[config.mk]
export PLATFORM = ihp-sg13g2
export DESIGN_NAME = sc_level_progress_tracker
export DESIGN_NICKNAME = d
export VERILOG_FILES = /design/src/rtl/sc_level_progress_tracker_pkg.sv /design/src/rtl/sc_level_progress_tracker_prescaler.sv /design/src/rtl/sc_level_progress_tracker.sv
export SDC_FILE = /design/constraint.sdc
export NUM_CORES = 1
export LEC_CHECK = 0
export BUFFER_PORTS_ARGS = -buffer_cell sg13g2_buf_2
export CORE_AREA = 20 20 83 86
export DETAILED_ROUTE_END_ITERATION = 8
export DIE_AREA = 0 0 103 106
export GPL_ROUTABILITY_DRIVEN = 0
export PLACE_DENSITY = 0.83
export SLEW_MARGIN = 0
export SYNTH_ARGS = -nofsm -noshare
export SYNTH_HDL_FRONTEND = slang
export SYNTH_SLANG_ARGS = --single-unit
export TNS_END_PERCENT = 50
[constraint.sdc]
create_clock -name SC_LEVELTRACKER_CLOCK_50 -period 1.35 [get_ports SC_LEVELTRACKER_CLOCK_50]
set_input_delay 0.2025 -clock SC_LEVELTRACKER_CLOCK_50 [delete_from_list [all_inputs] [get_ports SC_LEVELTRACKER_CLOCK_50]]
set_output_delay 0.2025 -clock SC_LEVELTRACKER_CLOCK_50 [all_outputs]
set_load 0.03 [all_outputs]
[src/rtl/sc_level_progress_tracker_pkg.sv]
// Shared definitions for the level progress tracker: state encoding and width helpers.
package sc_levelprogress_pkg;

  localparam int STATE_WIDTH = 3;

  typedef enum logic [STATE_WIDTH-1:0] {
    ST_IDLE       = 3'd0,
    ST_RUN        = 3'd1,
    ST_PAUSE      = 3'd2,
    ST_LEVEL_DONE = 3'd3,
    ST_GAME_WON   = 3'd4,
    ST_GAME_OVER  = 3'd5
  } state_t;

  // Ceiling log2; returns 0 for values of 1 or less.
  function automatic int clog2(input int value);
    int result;
    int span;
    result = 0;
    span   = 1;
    while (span < value) begin
      span   = span * 2;
      result = result + 1;
    end
    return result;
  endfunction

endpackage

[src/rtl/sc_level_progress_tracker_prescaler.sv]
// Distance-tick prescaler: emits one step pulse per TICK_DIV enabled ticks.
module sc_tick_prescaler
  import sc_levelprogress_pkg::*;
#(
  parameter int TICK_DIV = 1
) (
  input  logic clk,
  input  logic rst,
  input  logic clear,
  input  logic enable,
  input  logic tick,
  output logic step
);

  localparam int CNT_WIDTH = (TICK_DIV > 1) ? clog2(TICK_DIV) : 1;
  localparam logic [CNT_WIDTH-1:0] CNT_LAST = CNT_WIDTH'(TICK_DIV - 1);

  logic [CNT_WIDTH-1:0] count_q;
  logic                 advance;

  assign advance = enable & tick;
  // With TICK_DIV=1 the count never leaves 0, so step reduces to tick & enable.
  assign step    = advance & (count_q == CNT_LAST);

  always_ff @(posedge clk) begin
    if (rst || clear) begin
      count_q <= '0;
    end else if (step) begin
      count_q <= '0;
    end else if (advance) begin
      count_q <= count_q + 1'b1;
    end
  end

endmodule

[src/rtl/sc_level_progress_tracker.sv]
// Multi-level progress tracker: counts prescaled distance ticks, sequences levels,
// reports win/game-over and drives a thermometer progress bar.
//
// state      | meaning
// IDLE       | waiting for first start after reset
// RUN        | counting progress steps within the current level
// PAUSE      | crash/pause, progress and prescaler frozen
// LEVEL_DONE | level complete, holding for DONE_HOLD cycles
// GAME_WON   | final level complete, waiting for restart
// GAME_OVER  | aborted, waiting for restart
module sc_level_progress_tracker
  import sc_levelprogress_pkg::*;
#(
  parameter int PROG_WIDTH   = 5,
  parameter int LEVEL_LENGTH = 31,
  parameter int NUM_LEVELS   = 4,
  parameter int LEVEL_WIDTH  = 2,
  parameter int TICK_DIV     = 1,
  parameter int DONE_HOLD    = 8,
  parameter int BAR_WIDTH    = 8
) (
  input  logic                   SC_LEVELTRACKER_CLOCK_50,
  input  logic                   SC_LEVELTRACKER_RESET_InHigh,
  input  logic                   SC_LEVELTRACKER_Start_in,
  input  logic                   SC_LEVELTRACKER_Tick_in,
  input  logic                   SC_LEVELTRACKER_Pause_in,
  input  logic                   SC_LEVELTRACKER_Abort_in,
  output logic [PROG_WIDTH-1:0]  SC_LEVELTRACKER_Progress_OutBus,
  output logic [LEVEL_WIDTH-1:0] SC_LEVELTRACKER_Level_OutBus,
  output logic [BAR_WIDTH-1:0]   SC_LEVELTRACKER_Bar_OutBus,
  output logic [STATE_WIDTH-1:0] SC_LEVELTRACKER_State_OutBus,
  output logic                   SC_LEVELTRACKER_LevelDone_out,
  output logic                   SC_LEVELTRACKER_GameWon_out,
  output logic                   SC_LEVELTRACKER_GameOver_out
);

  localparam int HOLD_WIDTH     = (DONE_HOLD > 1) ? clog2(DONE_HOLD) : 1;
  localparam int BAR_CALC_WIDTH = PROG_WIDTH + clog2(BAR_WIDTH) + 1;

  localparam logic [PROG_WIDTH-1:0]  PROG_FULL  = PROG_WIDTH'(LEVEL_LENGTH);
  localparam logic [PROG_WIDTH-1:0]  PROG_LAST  = PROG_WIDTH'(LEVEL_LENGTH - 1);
  localparam logic [LEVEL_WIDTH-1:0] LEVEL_LAST = LEVEL_WIDTH'(NUM_LEVELS - 1);
  localparam logic [HOLD_WIDTH-1:0]  HOLD_LAST  = HOLD_WIDTH'(DONE_HOLD - 1);

  logic clk;
  logic rst;
  logic start;
  logic tick;
  logic pause;
  logic abort;

  assign clk   = SC_LEVELTRACKER_CLOCK_50;
  assign rst   = SC_LEVELTRACKER_RESET_InHigh;
  assign start = SC_LEVELTRACKER_Start_in;
  assign tick  = SC_LEVELTRACKER_Tick_in;
  assign pause = SC_LEVELTRACKER_Pause_in;
  assign abort = SC_LEVELTRACKER_Abort_in;

  state_t                 state_q, state_d;
  logic [PROG_WIDTH-1:0]  progress_q, progress_d;
  logic [LEVEL_WIDTH-1:0] level_q, level_d;
  logic [HOLD_WIDTH-1:0]  hold_q, hold_d;
  logic                   level_done_q, level_done_d;

  logic pre_clear;
  logic pre_enable;
  logic step;

  // Abort and pause both outrank the tick, so the prescaler only sees clean RUN cycles.
  assign pre_enable = (state_q == ST_RUN) & ~abort & ~pause;

  sc_tick_prescaler #(
    .TICK_DIV(TICK_DIV)
  ) u_prescaler (
    .clk    (clk),
    .rst    (rst),
    .clear  (pre_clear),
    .enable (pre_enable),
    .tick   (tick),
    .step   (step)
  );

  always_ff @(posedge clk) begin
    if (rst) begin
      state_q      <= ST_IDLE;
      progress_q   <= '0;
      level_q      <= '0;
      hold_q       <= '0;
      level_done_q <= 1'b0;
    end else begin
      state_q      <= state_d;
      progress_q   <= progress_d;
      level_q      <= level_d;
      hold_q       <= hold_d;
      level_done_q <= level_done_d;
    end
  end

  always_comb begin
    state_d      = state_q;
    progress_d   = progress_q;
    level_d      = level_q;
    hold_d       = hold_q;
    level_done_d = 1'b0;
    pre_clear    = 1'b0;

    case (state_q)
      ST_IDLE, ST_GAME_WON, ST_GAME_OVER: begin
        if (start) begin
          state_d    = ST_RUN;
          progress_d = '0;
          level_d    = '0;
          hold_d     = '0;
          pre_clear  = 1'b1;
        end
      end

      ST_RUN: begin
        if (abort) begin
          state_d = ST_GAME_OVER;
        end else if (pause) begin
          state_d = ST_PAUSE;
        end else if (step) begin
          if (progress_q == PROG_LAST) begin
            progress_d   = PROG_FULL;
            state_d      = ST_LEVEL_DONE;
            level_done_d = 1'b1;
            hold_d       = '0;
          end else begin
            progress_d = progress_q + 1'b1;
          end
        end
      end

      ST_PAUSE: begin
        if (abort) begin
          state_d = ST_GAME_OVER;
        end else if (!pause) begin
          state_d = ST_RUN;
        end
      end

      ST_LEVEL_DONE: begin
        if (abort) begin
          state_d = ST_GAME_OVER;
        end else if (hold_q == HOLD_LAST) begin
          if (level_q == LEVEL_LAST) begin
            state_d = ST_GAME_WON;
          end else begin
            state_d    = ST_RUN;
            level_d    = level_q + 1'b1;
            progress_d = '0;
            pre_clear  = 1'b1;
          end
        end else begin
          hold_d = hold_q + 1'b1;
        end
      end

      default: begin
        state_d = ST_IDLE;
      end
    endcase
  end

  // Bar compares scaled progress against per-segment thresholds; widths sized to avoid overflow.
  logic [BAR_CALC_WIDTH-1:0] scaled_progress;

  assign scaled_progress = BAR_CALC_WIDTH'(progress_q) * BAR_CALC_WIDTH'(BAR_WIDTH);

  for (genvar i = 0; i < BAR_WIDTH; i++) begin : g_bar
    localparam logic [BAR_CALC_WIDTH-1:0] THRESHOLD = BAR_CALC_WIDTH'((i + 1) * LEVEL_LENGTH);
    assign SC_LEVELTRACKER_Bar_OutBus[i] = (scaled_progress >= THRESHOLD);
  end

  assign SC_LEVELTRACKER_Progress_OutBus = progress_q;
  assign SC_LEVELTRACKER_Level_OutBus    = level_q;
  assign SC_LEVELTRACKER_State_OutBus    = state_q;
  assign SC_LEVELTRACKER_LevelDone_out   = level_done_q;
  assign SC_LEVELTRACKER_GameWon_out     = (state_q == ST_GAME_WON);
  assign SC_LEVELTRACKER_GameOver_out    = (state_q == ST_GAME_OVER);

endmodule

==> impl_metrics.env, run 1 <==
export IMPL_syn_area_mm2=0.00186
export IMPL_final_cell_mix="31 x buf_2, 15 x dfrbpq_1, 15 x tiehi"
export IMPL_vias=1044
export IMPL_max_vdd_ir_drop_mv=1.27
export IMPL_fillers=231
export IMPL_final_common_cell="buf_2"
export IMPL_num_antenna_cells=0
export IMPL_synth_cells=126
export IMPL_setup_violations=0
export IMPL_drive_gt1_share_pct=23.6
export IMPL_ctsRootBufferMaster="buf_2"
export IMPL_wl_metal2_um=1790
export IMPL_leakage_nw=104
export IMPL_synth_cell_types=33
export IMPL_drv_fanout=0
export IMPL_rows=16
export IMPL_grt_pass1_vias=1020
export IMPL_ctsHtreeMaxLevel=2
export IMPL_dpl_cell_count=168
export IMPL_timing_fmax_mhz=801
export IMPL_crit_chain="buf_1 -> nand3b_1 -> a21oi_1 -> a21o_1 -> a21oi_1 -> nor3_1"
export IMPL_wirelength_um=3840
export IMPL_tightest_slew_ns=0.271
export IMPL_synthToLayoutAreaGrowth_pct=18.4
export IMPL_max_slew_margin_pct=89.2
export IMPL_critical_path_buf_inv_count=1
export IMPL_drt_iter0_drc=84
export IMPL_die_w_um=103
export IMPL_ys_flop_type="dfrbpq_1"
export IMPL_finClkSkew_ns=0.00317
export IMPL_cts_sinks=15
export IMPL_slowest_stage="a21oi_1"
export IMPL_finalCritPeriodShare_pct=92.5
export IMPL_cap_violations=0
export IMPL_wl_metal3_um=1800
export IMPL_grt_max_degree=9
export IMPL_worstSetupStartpointType="register"
export IMPL_wl_per_cell_um=22.1
export IMPL_synth_seq_cells=15
export IMPL_critPathCaptureType="register"
export IMPL_die_h_um=106
export IMPL_p_per_area_mw_per_mm2=418
export IMPL_rsz0062_at_grt="false"
export IMPL_tritoncts="done"
export IMPL_worstPathRequired_ns=1.39
export IMPL_cts_hold_buf=0
export IMPL_io_buffers=26
export IMPL_insertion_delay_ns=0.18
export IMPL_drc_errors=0
export IMPL_fin_crit_ns=1.25
export IMPL_max_stage_delay_ns=0.24
export IMPL_numCtsBuffers=5
export IMPL_die_area_mm2=0.0109
export IMPL_finalPower_uw=919
export IMPL_detail_route_antenna_nets=0
export IMPL_critical_path_class="reg2reg"
export IMPL_arrival_ns=1.29
export IMPL_hold_viol=0
export IMPL_dr_pass1_iters=4
export IMPL_core_mm2=0.00377
export IMPL_grt_usage_pct=5.26
export IMPL_n_tap_cell=0
export IMPL_wl_metal4_um=249
export IMPL_post_cts_resized=0
export IMPL_grt_overflow=0
export IMPL_clockBufferDepth=2
export IMPL_fin_nets=181
export IMPL_cp_common_cell="a21oi_1"
export IMPL_post_dp_hpwl_um=3110
export IMPL_setup_tns_final_ns=0
export IMPL_cp_max_fo=6
export IMPL_slew_viol_final=0
export IMPL_antenna_found_initial=0
export IMPL_pin_count=27
export IMPL_cts_clk_slew_worst_paths_ns=0.05
export IMPL_cts_setup_buffers=0
export IMPL_hold_class="in2reg"
export IMPL_ys_warn_count=1
export IMPL_final_cell_count_no_fill=174
export IMPL_seq_area_frac_synth_pct=39.6
export IMPL_status="finished clean"
export IMPL_syn_area_per_cell_um2=14.7
export IMPL_vias_per_cell=6.00
export IMPL_grt_pass1_wl_um=6160
export IMPL_start_util_pct=49.2
export IMPL_cp_top_family="compound AO/OA/AOI/OAI gates"
==> metal layers <==
metal   up-vias  global-route usage, %  share of wire [%]
Metal2      472                   13.1                 47
Metal4        0                  0.690                6.5
Metal5        -                      0                  0
Metal1      538                      -                  -
Metal3       34                   8.10                 47
==> worst paths after layout <==
kind / from / to / slack [ns] / cells past startpoint
setup / recovery: SC_LEVELTRACKER_State_OutBus[1] / SC_LEVELTRACKER_Progress_OutBus[1] / 0.10 / 6
hold / removal: SC_LEVELTRACKER_RESET_InHigh / SC_LEVELTRACKER_Progress_OutBus[3] / 0.19 / 2
setup reg to reg: SC_LEVELTRACKER_State_OutBus[1] / SC_LEVELTRACKER_Progress_OutBus[1] / 0.10 / 6
hold reg to reg: SC_LEVELTRACKER_Level_OutBus[1] / SC_LEVELTRACKER_Level_OutBus[1] / 0.33 / 2
==> per-stage QoR <==
step / hold WS [ns] / util (%) / worst slack (ns) / instance area (µm²)
final: 0.193 / 58.3 / 0.101 / 2200
after global routing: 0.179 / 58.3 / 0.0231 / 2200
after CTS: 0.187 / 58.3 / 0.114 / 2200
after detailed placement: 0.316 / 56.9 / 0.154 / 2150
after global placement: 0.311 / 56.9 / 0.169 / 2150
after floorplan: 0.301 / - / 0.143 / 1960
==> flip-flops by register name (all words and copies together) (netlist names) <==
signal	count
SC_LEVELTRACKER_LevelDone_out	1
hold_q	3
SC_LEVELTRACKER_State_OutBus	3
SC_LEVELTRACKER_Level_OutBus	2
u_prescaler.count_q	1
SC_LEVELTRACKER_Progress_OutBus	5
==> final cells by class <==
cell class,instances,area (µm²),area share (%)
Timing Repair Buffer,33,287,13.0
Clock buffer,5,45.4,2.06
Clock inverter,1,5.44,0.248
Inverter,6,32.7,1.49
Tie cell,15,109,4.95
Multi-Input combinational cell,99,985,44.8
Sequential cell,15,735,33.4
==> power breakdown <==
| group | internal [mW] | switching, mW |
|---|---|---|
| registers | 0.611 | 0.00977 |
| clock network | 0.0751 | 0.0938 |
| logic | 0.0484 | 0.0805 |
| total | 0.734 | 0.184 |
==> synthesized netlist by cell type (2+ instances only) <==
cell / instances / share of area, %
a21o_1: 2 / 1.4
a21oi_1: 14 / 6.8
a221oi_1: 2 / 1.6
a22oi_1: 5 / 2.9
and2_1: 2 / 0.98
and2_2: 2 / 1.2
and3_1: 6 / 4.1
buf_1: 2 / 0.78
dfrbpq_1: 15 / 40
inv_1: 6 / 1.8
nand2_1: 9 / 3.5
nand2b_1: 7 / 3.4
nand2b_2: 2 / 1.6
nand3_1: 7 / 3.4
nand3b_1: 2 / 1.4
nor2_1: 8 / 3.1
nor2b_1: 4 / 2.0
nor2b_2: 2 / 1.4
nor3_1: 8 / 3.9
o21ai_1: 8 / 3.9
==> cell families (layout without fill, tap and decap cells) <==
group | count (synthesis) | count (layout) | synth area share (%)
AOI/OAI and AO/OA | 32 | 32 | 17.4
buffers and inverters | 11 | 45 | 7.03
DFF | 15 | 15 | 39.6
muxes | 1 | 1 | 1.07
other | 1 | 15 | 0.391
and+or+nand+nor | 66 | 66 | 34.6
Note: power is estimated with default switching activity, not from simulation.
==> inputs of run 2 (changes only) <==
--- a/config.mk
+++ b/config.mk
@@ -6,11 +6,12 @@
 export NUM_CORES = 1
 export LEC_CHECK = 0
 export BUFFER_PORTS_ARGS = -buffer_cell sg13g2_buf_2
-export CORE_AREA = 20 20 83 86
+export CAP_MARGIN = 20
+export CORE_MARGIN = 20
+export CORE_UTILIZATION = 45
 export DETAILED_ROUTE_END_ITERATION = 8
-export DIE_AREA = 0 0 103 106
 export GPL_ROUTABILITY_DRIVEN = 0
-export PLACE_DENSITY = 0.83
+export PLACE_DENSITY = 0.8
 export SLEW_MARGIN = 0
 export SYNTH_ARGS = -nofsm -noshare
 export SYNTH_HDL_FRONTEND = slang
==> run 2 against run 1 <==
Against the previous run:
- global-route usage hardly changed
- final area is 0.58% higher
- total power is 0.84% higher
- sequential power hardly changed
- via count is 2.8% lower
- clock skew is 0.0062 ns higher
- highest routed layer unchanged
==> impl_metrics.env, run 2 (same netlist as run 1, synthesis figures left out) <==
export IMPL_status="finished clean"
export IMPL_vias=1015
export IMPL_grt_usage_pct=5.22
export IMPL_num_antenna_cells=0
export IMPL_wl_metal3_um=1740
export IMPL_register_area_um2=735
export IMPL_highest_layer="Metal4"
export IMPL_cp_top_family="compound AO/OA/AOI/OAI gates"
export IMPL_r2r_start="SC_LEVELTRACKER_State_OutBus[0]"
export IMPL_post_dp_hpwl_um=3120
export IMPL_seqPwrFrac_pct=67.0
export IMPL_tightest_slew_ns=0.285
export IMPL_slowest_stage="dfrbpq_1"
export IMPL_hold_viol=0
export IMPL_timing_fmax_mhz=825
export IMPL_wirelength_um=3810
export IMPL_grt_pass1_vias=985
export IMPL_hold_class="in2reg"
export IMPL_p_per_area_mw_per_mm2=419
export IMPL_timing_critical_path_to="SC_LEVELTRACKER_Progress_OutBus[1]"
export IMPL_ctsHtreeMaxLevel=2
export IMPL_leakage_nw=109
export IMPL_rsz0062_at_grt="false"
export IMPL_ctsRootBufferMaster="buf_2"
export IMPL_wl_metal4_um=115
export IMPL_max_stage_delay_ns=0.25
export IMPL_switching_share_pct=20.6
export IMPL_cts_setup_buffers=0
export IMPL_r2r_end="SC_LEVELTRACKER_Progress_OutBus[1]"
export IMPL_critical_path_buf_inv_count=1
export IMPL_largest_reg_flops=5
export IMPL_drive_gt1_share_pct=24.7
export IMPL_ff2ff_setup_slack_ns=0.14
export IMPL_insertion_delay_ns=0.19
export IMPL_comb_power_share_pct=13.9
export IMPL_synthToLayoutAreaGrowth_pct=19.0
export IMPL_drv_fanout=0
export IMPL_finClkSkew_ns=0.00941
export IMPL_final_common_cell="buf_2"
export IMPL_cp_max_fo=6
export IMPL_max_vdd_ir_drop_mv=1.84
export IMPL_max_slew_margin_pct=88.6
export IMPL_rows=16
export IMPL_finalCritPeriodShare_pct=89.8
export IMPL_clockBufferDepth=2
export IMPL_power_switching_uw=191
export IMPL_die_h_um=104
export IMPL_power_internal_uw=735
export IMPL_dp_slack_ns=0.133
export IMPL_crit_start="SC_LEVELTRACKER_State_OutBus[0]"
export IMPL_n_tap_cell=0
export IMPL_critPathCaptureType="register"
export IMPL_crit_chain="buf_1 -> nand3b_1 -> a21oi_1 -> a21o_1 -> a21oi_1 -> nor3_1"
export IMPL_worst_slack_ns=0.138
export IMPL_fin_area_mm2=0.00221
export IMPL_fin_crit_ns=1.21
export IMPL_numCtsBuffers=5
export IMPL_grt_overflow=0
export IMPL_drt_iter0_drc=118
export IMPL_pin_count=27
export IMPL_detail_route_antenna_nets=0
export IMPL_cp_common_cell="a21oi_1"
export IMPL_grt_pass1_wl_um=6090
export IMPL_vias_per_cell=5.83
export IMPL_dr_pass1_iters=4
export IMPL_fin_nets=181
export IMPL_die_w_um=104
export IMPL_tritoncts="done"
export IMPL_antenna_found_initial=0
export IMPL_slew_viol_final=0
export IMPL_start_util_pct=48.1
export IMPL_cap_violations=0
export IMPL_worstSetupStartpointType="register"
export IMPL_drc_errors=0
export IMPL_worstSetupPathDepth=6
export IMPL_clkPwrFrac_pct=19.1
export IMPL_arrival_ns=1.27
export IMPL_final_cell_mix="32 x buf_2, 15 x dfrbpq_1, 15 x tiehi"
export IMPL_die_area_mm2=0.0109
export IMPL_fin_hold_ws_ns=0.210
export IMPL_io_buffers=26
export IMPL_grt_max_degree=9
export IMPL_wl_per_cell_um=21.9
export IMPL_setup_violations=0
export IMPL_wl_metal2_um=1960
export IMPL_rr_worst_depth=6
export IMPL_postPlaceCellArea_mm2=0.00215
export IMPL_worstPathRequired_ns=1.40
export IMPL_cts_sinks=15
export IMPL_multi_input_area_um2=996
export IMPL_cts_clk_slew_worst_paths_ns=0.05
export IMPL_fillers=240
export IMPL_setup_tns_final_ns=0
export IMPL_core_mm2=0.00386
export IMPL_critical_path_class="reg2reg"
[run 2: cell count changes in the layout (fill, tap and decap cells not counted)]
cell	change
buf_1	-1
nor4_1	-1
nor4_2	+1
buf_2	+1
[run 2: worst min path at each step]
stage / startpoint / endpoint / slack, ns / cells past startpoint
2_1_floorplan: hold_q[1] / hold_q[1] / 0.30 / 2
3_3_place_gp: SC_LEVELTRACKER_Level_OutBus[1] / SC_LEVELTRACKER_Level_OutBus[1] / 0.31 / 2
3_5_place_dp: SC_LEVELTRACKER_Progress_OutBus[1] / SC_LEVELTRACKER_Progress_OutBus[1] / 0.32 / 2
4_1_cts: SC_LEVELTRACKER_Tick_in / u_prescaler.count_q / 0.20 / 3
5_1_grt: SC_LEVELTRACKER_Tick_in / u_prescaler.count_q / 0.19 / 3
6_report: SC_LEVELTRACKER_Tick_in / u_prescaler.count_q / 0.21 / 3
[run 2: repair_timing]
item | CTS | global route
endpoints found under the setup margin | 0 | 2
hold buffers | 0 | 0
gates resized for setup | 0 | 1
[run 2: final cells by class]
cell class,count,share of cell area (%)
multi-input cells,99,45.0
clock inverters,1,0.246
clock buffers,5,2.05
tie cells,15,4.92
flip-flops and latches,15,33.2
inverters,6,1.48
repair buffers,33,13.0
[run 2: power by group through the flow]
stage                     combinational, mW  clock [mW]  sequential, mW
after floorplan                       0.103           0           0.634
after detailed placement              0.127           0           0.629
after global placement                0.125           0           0.628
after CTS                             0.127       0.184           0.620
final                                 0.129       0.177           0.620
after global routing                  0.142       0.201           0.620
[run 2: worst reg2reg max path, stage by stage, from the launching register on]
cell,delay (ns)
dfrbpq_1,0.25
buf_1,0.17
nand3b_1,0.15
a21oi_1,0.22
a21o_1,0.13
a21oi_1,0.05
nor3_1,0.12
[run 2: metrics by stage]
step                      total power [mW]  utilization, %  cells
after floorplan                      0.737               -    140
after global placement               0.753            55.7    168
after detailed placement             0.756            55.7    168
after CTS                            0.931            57.0    174
after global routing                 0.964            57.3    174
final                                0.926            57.3    174
[run 2: per-layer routing]
metal / global-route usage (%) / up-vias
Metal5: 0 / -
Metal4: 0 / 0
Metal3: 8.21 / 23
Metal2: 13.3 / 450
Metal1: - / 542
